==> src/rtl/tl_branch_predictor_param_if.sv <==
// Request / prediction / resolve bundle of the parametrised two-level predictor.
// The master modport drives requests and outcomes, the slave modport is the predictor.
`timescale 1ns/1ps
interface tl_branch_predictor_param_if #(
  parameter int IP_WIDTH  = 64,
  parameter int INFLIGHT  = 4,
  parameter int CNT_WIDTH = 32
);
  logic                        req_valid;
  logic [IP_WIDTH-1:0]         req_ip;
  logic                        req_ready;
  logic                        pred_valid;
  logic                        prediction;
  logic                        upd_valid;
  logic                        upd_taken;
  logic [$clog2(INFLIGHT):0]   inflight_cnt;
  logic [CNT_WIDTH-1:0]        branch_cnt;
  logic [CNT_WIDTH-1:0]        mispredict_cnt;
  logic                        upd_err;

  modport master (
    output req_valid, req_ip, upd_valid, upd_taken,
    input  req_ready, pred_valid, prediction, inflight_cnt,
           branch_cnt, mispredict_cnt, upd_err
  );

  modport slave (
    input  req_valid, req_ip, upd_valid, upd_taken,
    output req_ready, pred_valid, prediction, inflight_cnt,
           branch_cnt, mispredict_cnt, upd_err
  );
endinterface

==> src/rtl/tl_branch_predictor_param.sv <==
// Parametrised two-level branch predictor (GAg / gshare / GAp) with an in-flight
// resolve queue, non-speculative global history and saturating statistics.
`timescale 1ns/1ps
module tl_branch_predictor_param #(
  parameter int IP_WIDTH  = 64,
  parameter int GHR_BITS  = 8,
  parameter int PC_BITS   = 8,
  parameter int MODE      = 1,
  parameter int CTR_BITS  = 2,
  parameter int INFLIGHT  = 4,
  parameter int CNT_WIDTH = 32
) (
  input logic clk,
  input logic reset,
  tl_branch_predictor_param_if.slave bus
);

  localparam int IDX   = (MODE == 2) ? PC_BITS + GHR_BITS : GHR_BITS;
  localparam int DEPTH = 1 << IDX;
  localparam int PTR_W = $clog2(INFLIGHT);
  localparam int IP_W  = IP_WIDTH;

  localparam logic [CTR_BITS-1:0]  CTR_INIT = CTR_BITS'((1 << (CTR_BITS - 1)) - 1);
  localparam logic [CTR_BITS-1:0]  CTR_MAX  = '1;
  localparam logic [PTR_W:0]       FULL     = (PTR_W + 1)'(INFLIGHT);
  localparam logic [CNT_WIDTH-1:0] STAT_MAX = '1;

  typedef struct packed {
    logic [IDX-1:0] idx;
    logic           pred;
  } entry_t;

  logic [CTR_BITS-1:0]  pht_q  [DEPTH];
  entry_t               fifo_q [INFLIGHT];
  logic [GHR_BITS-1:0]  ghr_q;
  logic [PTR_W-1:0]     wr_ptr_q, rd_ptr_q;
  logic [PTR_W:0]       cnt_q;
  logic [CNT_WIDTH-1:0] branch_cnt_q, mispredict_cnt_q;
  logic                 pred_valid_q, prediction_q, upd_err_q;

  logic [IP_W-1:0]      ip;
  logic [IDX-1:0]       req_idx;
  logic                 accept, pop, pred_bit;
  entry_t               oldest;
  logic [CTR_BITS-1:0]  ctr_cur, ctr_d;
  logic [PTR_W:0]       cnt_d;
  logic [GHR_BITS-1:0]  ghr_d;

  assign ip = bus.req_ip;

  // History is the committed ghr only; requests behind unresolved branches see stale history.
  if (MODE == 2) begin : g_gap
    assign req_idx = {ip[PC_BITS-1:0], ghr_q};
  end else if (MODE == 1) begin : g_gshare
    assign req_idx = ghr_q ^ ip[GHR_BITS-1:0];
  end else begin : g_gag
    assign req_idx = ghr_q;
  end

  assign accept   = bus.req_valid && (cnt_q < FULL);
  assign pop      = bus.upd_valid && (cnt_q != '0);
  assign pred_bit = pht_q[req_idx][CTR_BITS-1];
  assign oldest   = fifo_q[rd_ptr_q];
  assign ctr_cur  = pht_q[oldest.idx];
  assign ghr_d    = {ghr_q[GHR_BITS-2:0], bus.upd_taken};

  always_comb begin
    // NOTE: every always_comb output gets a default first so no path can infer a latch.
    ctr_d = ctr_cur;
    if (bus.upd_taken) begin
      if (ctr_cur != CTR_MAX) ctr_d = ctr_cur + CTR_BITS'(1);
    end else if (ctr_cur != '0) begin
      ctr_d = ctr_cur - CTR_BITS'(1);
    end
  end

  always_comb begin
    cnt_d = cnt_q;
    if (accept && !pop)      cnt_d = cnt_q + (PTR_W + 1)'(1);
    else if (pop && !accept) cnt_d = cnt_q - (PTR_W + 1)'(1);
  end

  // NOTE: queue payload has no reset; cnt_q and the pointers guarantee it is never read before written.
  always_ff @(posedge clk) begin
    if (accept) fifo_q[wr_ptr_q] <= {req_idx, pred_bit};
  end

  always_ff @(posedge clk or posedge reset) begin
    if (reset) begin
      for (int i = 0; i < DEPTH; i++) pht_q[i] <= CTR_INIT;
      ghr_q            <= '0;
      wr_ptr_q         <= '0;
      rd_ptr_q         <= '0;
      cnt_q            <= '0;
      branch_cnt_q     <= '0;
      mispredict_cnt_q <= '0;
      pred_valid_q     <= 1'b0;
      prediction_q     <= 1'b0;
      upd_err_q        <= 1'b0;
    end else begin
      pred_valid_q <= accept;
      cnt_q        <= cnt_d;
      if (accept) begin
        prediction_q <= pred_bit;
        wr_ptr_q     <= wr_ptr_q + PTR_W'(1);
      end
      if (pop) begin
        pht_q[oldest.idx] <= ctr_d;
        ghr_q             <= ghr_d;
        rd_ptr_q          <= rd_ptr_q + PTR_W'(1);
        if (branch_cnt_q != STAT_MAX) branch_cnt_q <= branch_cnt_q + CNT_WIDTH'(1);
        if ((oldest.pred != bus.upd_taken) && (mispredict_cnt_q != STAT_MAX))
          mispredict_cnt_q <= mispredict_cnt_q + CNT_WIDTH'(1);
      end
      if (bus.upd_valid && !pop) upd_err_q <= 1'b1;
    end
  end

  assign bus.req_ready      = (cnt_q < FULL);
  assign bus.pred_valid     = pred_valid_q;
  assign bus.prediction     = prediction_q;
  assign bus.inflight_cnt   = cnt_q;
  assign bus.branch_cnt     = branch_cnt_q;
  assign bus.mispredict_cnt = mispredict_cnt_q;
  assign bus.upd_err        = upd_err_q;

endmodule

==> src/flat_wrapper.sv <==
// flat-port wrapper written by rule: the top's interface ports become plain ports
module tl_branch_predictor_param_flat 
#(
  parameter int IP_WIDTH  = 64,
  parameter int GHR_BITS  = 8,
  parameter int PC_BITS   = 8,
  parameter int MODE      = 1,
  parameter int CTR_BITS  = 2,
  parameter int INFLIGHT  = 4,
  parameter int CNT_WIDTH = 32
)
  (clk, reset, bus_req_valid, bus_req_ip, bus_upd_valid, bus_upd_taken, bus_req_ready, bus_pred_valid, bus_prediction, bus_inflight_cnt, bus_branch_cnt, bus_mispredict_cnt, bus_upd_err);
  tl_branch_predictor_param_if #(.IP_WIDTH(IP_WIDTH), .INFLIGHT(INFLIGHT), .CNT_WIDTH(CNT_WIDTH)) bus_i ();
  input logic clk;
  input logic reset;
  input wire logic [$bits(bus_i.req_valid)-1:0] bus_req_valid;
  input wire logic [$bits(bus_i.req_ip)-1:0] bus_req_ip;
  input wire logic [$bits(bus_i.upd_valid)-1:0] bus_upd_valid;
  input wire logic [$bits(bus_i.upd_taken)-1:0] bus_upd_taken;
  output wire logic [$bits(bus_i.req_ready)-1:0] bus_req_ready;
  output wire logic [$bits(bus_i.pred_valid)-1:0] bus_pred_valid;
  output wire logic [$bits(bus_i.prediction)-1:0] bus_prediction;
  output wire logic [$bits(bus_i.inflight_cnt)-1:0] bus_inflight_cnt;
  output wire logic [$bits(bus_i.branch_cnt)-1:0] bus_branch_cnt;
  output wire logic [$bits(bus_i.mispredict_cnt)-1:0] bus_mispredict_cnt;
  output wire logic [$bits(bus_i.upd_err)-1:0] bus_upd_err;
  assign bus_i.req_valid = bus_req_valid;
  assign bus_i.req_ip = bus_req_ip;
  assign bus_i.upd_valid = bus_upd_valid;
  assign bus_i.upd_taken = bus_upd_taken;
  assign bus_req_ready = bus_i.req_ready;
  assign bus_pred_valid = bus_i.pred_valid;
  assign bus_prediction = bus_i.prediction;
  assign bus_inflight_cnt = bus_i.inflight_cnt;
  assign bus_branch_cnt = bus_i.branch_cnt;
  assign bus_mispredict_cnt = bus_i.mispredict_cnt;
  assign bus_upd_err = bus_i.upd_err;
  tl_branch_predictor_param #(.IP_WIDTH(IP_WIDTH), .GHR_BITS(GHR_BITS), .PC_BITS(PC_BITS), .MODE(MODE), .CTR_BITS(CTR_BITS), .INFLIGHT(INFLIGHT), .CNT_WIDTH(CNT_WIDTH)) u_core (.clk(clk), .reset(reset), .bus(bus_i));
endmodule
==> config.mk <==
export PLATFORM = asap7
export DESIGN_NAME = tl_branch_predictor_param_flat
export DESIGN_NICKNAME = d
export VERILOG_FILES = /design/src/rtl/tl_branch_predictor_param_if.sv /design/src/rtl/tl_branch_predictor_param.sv /design/src/flat_wrapper.sv
export SDC_FILE = /design/constraint.sdc
export NUM_CORES = 2
export LEC_CHECK = 0
export BUFFER_PORTS_ARGS = -buffer_cell BUFx2_ASAP7_75t_R
export CORE_ASPECT_RATIO = 0.8
export CORE_MARGIN = 3
export CORE_UTILIZATION = 65
export CORNER = BC
export CTS_CLUSTER_DIAMETER = 5
export DETAILED_ROUTE_END_ITERATION = 8
export PLACE_DENSITY = 0.91
export REMOVE_ABC_BUFFERS = 1
export SYNTH_ARGS = -nofsm -noshare
export SYNTH_HDL_FRONTEND = slang
export SYNTH_SLANG_ARGS = --single-unit
==> constraint.sdc <==
# times in ps, capacitances in fF
create_clock -name clk -period 4930 [get_ports clk]
set_clock_uncertainty 15 [all_clocks]
set_input_delay 246.5 -clock clk [delete_from_list [all_inputs] [get_ports clk]]
set_output_delay 246.5 -clock clk [all_outputs]
set_load 2 [all_outputs]
* After elaboration in Yosys (flattened, before gate mapping)
Memory sizes are Yosys's and may differ from the RTL's.
Index checks and enable logic that the tools add are counted.
** Cells by class
- Magnitude comparators :: 4
- Multiplexer cells :: 16
- Reductions and logical operators :: 14
- Bitwise gates (word level) :: 3
- Add/sub/neg operators :: 8
- Equality and inequality tests :: 4
** Operators by type and width (count)
- bitwise mux 512 bit :: 1
- adder 32 x 1 -> 32 bit (second input constant) :: 2
- != test 32 bit (second input constant) :: 2
- binary-select mux 2 bit (select 8 bit) :: 2
- greater-or-equal comparator 9 bit (second input constant) :: 2
- NOT 8 -> 9 bit :: 2
- demux 2 bit (select 8 bit) :: 1
- two-way mux 2 bit :: 8
- < comparator 9 x 1 -> 1 bit (second input constant) :: 1
- XOR 8 bit :: 1
- logical AND 1 bit :: 7
- adder 2 x 1 -> 2 bit (second input constant) :: 3
- two-way mux 3 bit :: 2
- AND reduction 2 bit :: 2
- nonzero test 2 bit :: 2
- adder 3 x 1 -> 3 bit (second input constant) :: 1
- < comparator 3 bit (second input constant) :: 1
- nonzero test 3 bit :: 1
- subtractor 3 x 1 -> 3 bit (second input constant) :: 1
- zero test 1 bit :: 2
- two-way mux 1 bit :: 2
- != test 2 bit (second input constant) :: 1
- subtractor 2 x 1 -> 2 bit (second input constant) :: 1
- != test 1 bit :: 1
** Storage, ports and cells
- Input port bits :: 69
- Memories kept :: 1
- RAM bits :: 36
- Output and inout bits :: 71
- Register bits :: 594
- Word-level logic and storage cells :: 315
** Memories
- u_core.fifo_q :: depth 4, bits a word 9, rd ports 1, clocked after Yosys merged registers in 0, wr ports 1, line tl_branch_predictor_param.sv:34 : entry_t fifo_q [INFLIGHT];

* Longest topological paths before layout
An unclocked memory read counts as a cell.
- Depth in word-level cells :: 9
- Depth in mapped cells :: 17
- Depth with buffers taken out :: 11

* Worst setup path after synthesis
No wires, ideal clock.
- Path type :: input to register
- Start point :: in bus_req_ip[0]
- End point :: reg u_core.prediction_q (netlist: u_core.bus.prediction)
- Slack :: 4405.3 ps
- Required time :: 4899.4 ps
- Arrival :: 494.1 ps
- Library setup time :: 15.6 ps
- Buffers on the path :: 3
- Stages :: 13
- Cell sequence :: XOR2x2 -> BUFx2 -> BUFx2 -> BUFx2 -> AO21x1 -> AO21x1 -> AO21x1 -> AND2x2 -> AO21x1 -> OA211x2 -> NOR2x1 -> AOI221x1 -> AOI21x1
** On the way
- Word-level cells in the longest chain between the ends :: 5
** Ends and longest elaborated chain
- from (decl) :: line flat_wrapper.sv:17 : input wire logic [$bits(bus_i.req_ip)-1:0] bus_req_ip;
- XOR 8 bit :: line tl_branch_predictor_param.sv:55 : assign req_idx = ghr_q ^ ip[GHR_BITS-1:0];
- NOT 8 -> 9 bit (implied by the code) :: line tl_branch_predictor_param.sv:62 : assign pred_bit = pht_q[req_idx][CTR_BITS-1];
- binary-select mux 2 bit (select 8 bit) :: line tl_branch_predictor_param.sv:62
- two-way mux 2 bit (implied by the code) (2 in series) :: line tl_branch_predictor_param.sv:62
- to (signal assigned) :: line tl_branch_predictor_param.sv:104 : prediction_q <= pred_bit;
- to (decl) :: line tl_branch_predictor_param.sv:39 : logic pred_valid_q, prediction_q, upd_err_q;
No other way between the ends. The select of a mux whose other input is x is not followed.
A chain may end at the register's enable or synchronous reset.

* Final worst setup path
- Start point :: reg u_core.rd_ptr_q[0]
- End point :: reg u_core.pht_q[411] (netlist bit)
** On the way
- Word-level cells in the longest chain between the ends :: 9
- Elaborated cells on any way between the ends :: 18
- Those cells by class :: 2 x add/sub; 2 x order compare; 1 x eq/ne; 9 x mux; 1 x bitwise; 2 x reduce/logical; 1 x memory
** Ends and longest elaborated chain
- from (decl) :: line tl_branch_predictor_param.sv:36 : logic [PTR_W-1:0] wr_ptr_q, rd_ptr_q;
- from (signal assigned) :: line tl_branch_predictor_param.sv:110 : rd_ptr_q <= rd_ptr_q + PTR_W'(1);
- memory (4 x 9 bit) *
- NOT 8 -> 9 bit (implied by the code) * :: line tl_branch_predictor_param.sv:64, tl_branch_predictor_param.sv:108
- binary-select mux 2 bit (select 8 bit) :: line tl_branch_predictor_param.sv:64 : assign ctr_cur = pht_q[oldest.idx];
- two-way mux 2 bit (implied by the code) (2 in series) :: line tl_branch_predictor_param.sv:64
- subtractor 2 x 1 -> 2 bit (tied with other cells) :: line tl_branch_predictor_param.sv:73 : ctr_d = ctr_cur - CTR_BITS'(1);
- two-way mux 2 bit, on equally long branches :: line tl_branch_predictor_param.sv:72, tl_branch_predictor_param.sv:71
- two-way mux 2 bit :: line tl_branch_predictor_param.sv:70 : if (bus.upd_taken) begin
- bitwise mux 512 bit * :: line tl_branch_predictor_param.sv:108 : pht_q[oldest.idx] <= ctr_d;
- to (signal, indexed assignment) :: line tl_branch_predictor_param.sv:108
- to (decl) :: line tl_branch_predictor_param.sv:33 : logic [CTR_BITS-1:0] pht_q [DEPTH];
Every way passes the cells marked *; elsewhere a longest branch is shown, timed or not. The select of a mux whose other input is x is not followed.

==> impl_metrics.py <==
metrics = {
    "floorplanning": {
        "rows": 95,
        "dieHeight_um": 32.0,
        "dieArea_um2": 1230,
        "initial_core_util": 0.660,
        "core_um2": 831,
        "die_x_um": 38.5,
        "boundaryPins": 140,
    },
    "critical_path": {
        "start_kind": "flop",
        "worstPathRequired_ps": 4973,
        "crit_chain": "INVx2, AOI211x1, BUFx6f, OA21x2, OA33x2, OA221x2, OA21x2, OA22x2, AOI21x1, OR3x1, MAJx3, BUFx6f, BUFx3, OA21x2",
        "crit_path_max_fanout": 157,
        "cp_common_cell": "OA21x2",
        "slowest_stage": "DFFASRHQNx1",
        "r2r-start": "u_core.rd_ptr_q[0]$_DFFE_PP0P_",
        "crit_arrival_ps": 1080,
        "cp-startpoint": "u_core.rd_ptr_q[0]$_DFFE_PP0P_",
        "critPathTopFamily": "compound AO/OA/AOI/OAI gates",
        "crit_path_end_kind": "flop",
        "worst_path_largest_cell_delay_ps": 114,
        "cp_num_buf_inv": 4,
        "crit_type": "reg2reg",
    },
    "synthesis": {
        "avgSynthCellArea_um2": 0.140,
        "synth_cell_types": 39,
        "ys_top_cells_by_count": "OA21x2, DFFASRHQNx1, NAND2x1",
        "yosysTopAreaCellShare": 0.411,
        "netlist_area_um2": 548,
        "yosys-top-cells-area": "DFFASRHQNx1, OA21x2, NAND2x1",
        "synth_most_common_cell": "OA21x2",
        "ys_seq_area_frac": 0.430,
        "synthCells": 3908,
        "async_reset_ff_frac": 0.943,
        "synth_top_cell_by_area": "DFFASRHQNx1",
        "ys_seq_elements": 630,
        "yosysWarnings": 1,
        "synth-main-ff-cell": "DFFASRHQNx1",
    },
    "sta": {
        "drv_slew": 172,
        "setup_slack_ps": 3893,
        "max_freq_mhz": 964,
        "tightest_slew_ps": 594,
        "setup_viol": 0,
        "finalSetupTns_ps": 0,
        "min_period_ps": 1037,
        "max-slew-margin-rel": -0.855,
        "period_share": 0.210,
        "report.final.hold_viol_count": 0,
        "rsz0062_at_grt": "no",
    },
    "clocking": {
        "hold_buffers": 0,
        "cts_root_buf": "BUFx8",
        "htree_levels": 3,
        "cts_buffer_depth": 3,
        "clock-sinks": 630,
        "cts_tree": "built",
        "cts_setup_buffers": 0,
        "cts_resized": 0,
        "cts_made_buffers": 70,
        "insertion_delay_ps": 78,
        "path_clk_slew_ps": 11,
    },
    "global_routing": {
        "grt_use_total": 0.131,
        "grt_overflow": 0,
        "first_global_vias": 36300,
        "grt_max_degree": 158,
        "grt_pass1_wl_um": 20800,
    },
    "pwr": {
        "power.total_mw": 1.40,
        "p_per_area_nw_per_um2": 2350,
        "p_leak_nw": 373,
        "ir_worst_vdd_mv": 2.81,
    },
    "job": {
        "drv_cap": 0,
    },
    "layout": {
        "multi_input_area_um2": 282,
        "n_antenna_cell": 0,
        "drive_above_1_share": 0.381,
        "n_fill_cell": 3710,
        "finalNetCount": 4452,
        "syn_to_final_growth_pct": 8.99,
        "ff_latch_area_um2": 236,
        "fin_cells": 4673,
    },
    "drt": {
        "antenna_left": 0,
        "route.detailed.drc": 0,
        "viasPerCell": 8.91,
        "first_pass_iters": 4,
        "wl_per_cell_um": 2.99,
        "routed_wl_um": 14000,
        "drt_iter0_drc": 1442,
        "dr_total_vias": 41600,
    },
    "place": {
        "pre_cts_ws_ps": 4073,
        "gp_congestion": 0.594,
        "numPlacedInstances": 4546,
        "place.port_buffers": 83,
        "place_hpwl_um": 7870,
    },
    "worst_hold_path": {
        "worstHoldStart": "u_core.bus.upd_err$_DFFE_PP0P_",
        "hp-class": "reg2reg",
    },
    "outcome": {
        "violations": "max-slew violations",
        "status": "finished, violations left",
    },
}
[logic make-up after synthesis]
kind of cell	after synthesis	share of synthesized area
flops	630	0.430
simple gates	1389	0.224
buf+inv	432	0.0558
fa+ha+maj	3	0.000851
xor+xnor	63	0.0184
other cells	1	0.0000798
compound gates	1390	0.271
[layout by cell type (no fill, tap or decap), drive strengths merged, types with 7 or more instances in the layout]
master,synthesis,layout
AND3,237,237
NOR2,51,51
DFFHQN,36,36
OA221,8,8
OA21,803,803
OA211,45,45
OR2,271,271
XNOR2,56,56
TIEHI,1,594
OR4,31,31
OR5,22,22
AOI211,38,38
XOR2,7,7
OAI21,16,16
AO21,328,328
BUF,304,204
NAND2,570,570
AO211,8,8
OA33,102,102
INV,128,151
DFFASRHQN,594,594
OR3,59,59
AND2,140,140
AOI21,30,30
CKINVDC,0,11
[registers in the layout (all words and copies together) (netlist names)]
| register | count |
|---|---|
| u_core.bus.branch_cnt | 32 |
| u_core.bus.inflight_cnt | 3 |
| u_core.bus.mispredict_cnt | 32 |
| u_core.bus.pred_valid | 1 |
| u_core.bus.prediction | 1 |
| u_core.bus.upd_err | 1 |
| u_core.fifo_q | 36 |
| u_core.ghr_q | 8 |
| u_core.pht_q | 512 |
| u_core.rd_ptr_q | 2 |
| u_core.wr_ptr_q | 2 |
[per-stage QoR]
step                instance area (µm²)  hold WS (ps)  utilization
global route                        598          22.9        0.719
finish                              598          22.1        0.719
floorplan                           549          20.8            -
global placement                    566          22.1        0.680
detailed placement                  566          22.2        0.680
CTS                                 597          22.4        0.718
[final cells by class]
class	instances	share of cell area
multi-input cells	2845	0.472
flip-flops and latches	630	0.394
clock buffers	91	0.0428
repair buffers	113	0.0164
inverters	128	0.00946
tie cells	594	0.0435
clock inverters	34	0.0100
well taps	238	0.0116
[routing by layer]
metal	vias to the layer above	share of wire	wire length, µm	global-route usage
M4	474	0.21	2980	0.0527
M2	22200	0.27	3830	0.301
M7	-	0	0	0
M3	5004	0.48	6740	0.263
M5	27	0.030	413	0.0239
M1	13900	-	-	-
M6	4	0.0019	27	0
[worst reg2reg max path, stage by stage (launching register included)]
cell         delay (ps)
DFFASRHQNx1         114
INVx2                65
AOI211x1            100
BUFx6f               61
OA21x2              249
OA33x2               32
OA221x2              21
OA21x2               20
OA22x2               22
AOI21x1              15
OR3x1                17
MAJx3                67
BUFx6f               59
BUFx3                86
OA21x2               77
[path summary, 6_finish.rpt]
check	endpoint	slack (ps)	depth (start not counted)
setup / recovery	u_core.pht_q[411]$_DFFE_PP0P_	3893	14
min in group asynchronous	u_core.pht_q[381]$_DFFE_PP0P_	183	2
setup reg to reg	u_core.pht_q[411]$_DFFE_PP0P_	3893	14
hold / removal	u_core.bus.upd_err$_DFFE_PP0P_	22	1
hold reg to reg	u_core.bus.upd_err$_DFFE_PP0P_	22	1
max in group asynchronous	u_core.pht_q[410]$_DFFE_PP1P_	4422	4
[report_power, final]
part           internal (mW)  switching [mW]
clock network          0.151          0.0954
registers              0.280          0.0589
logic                  0.313           0.506
total                  0.744           0.660
Power figures use the tool's default switching activity.
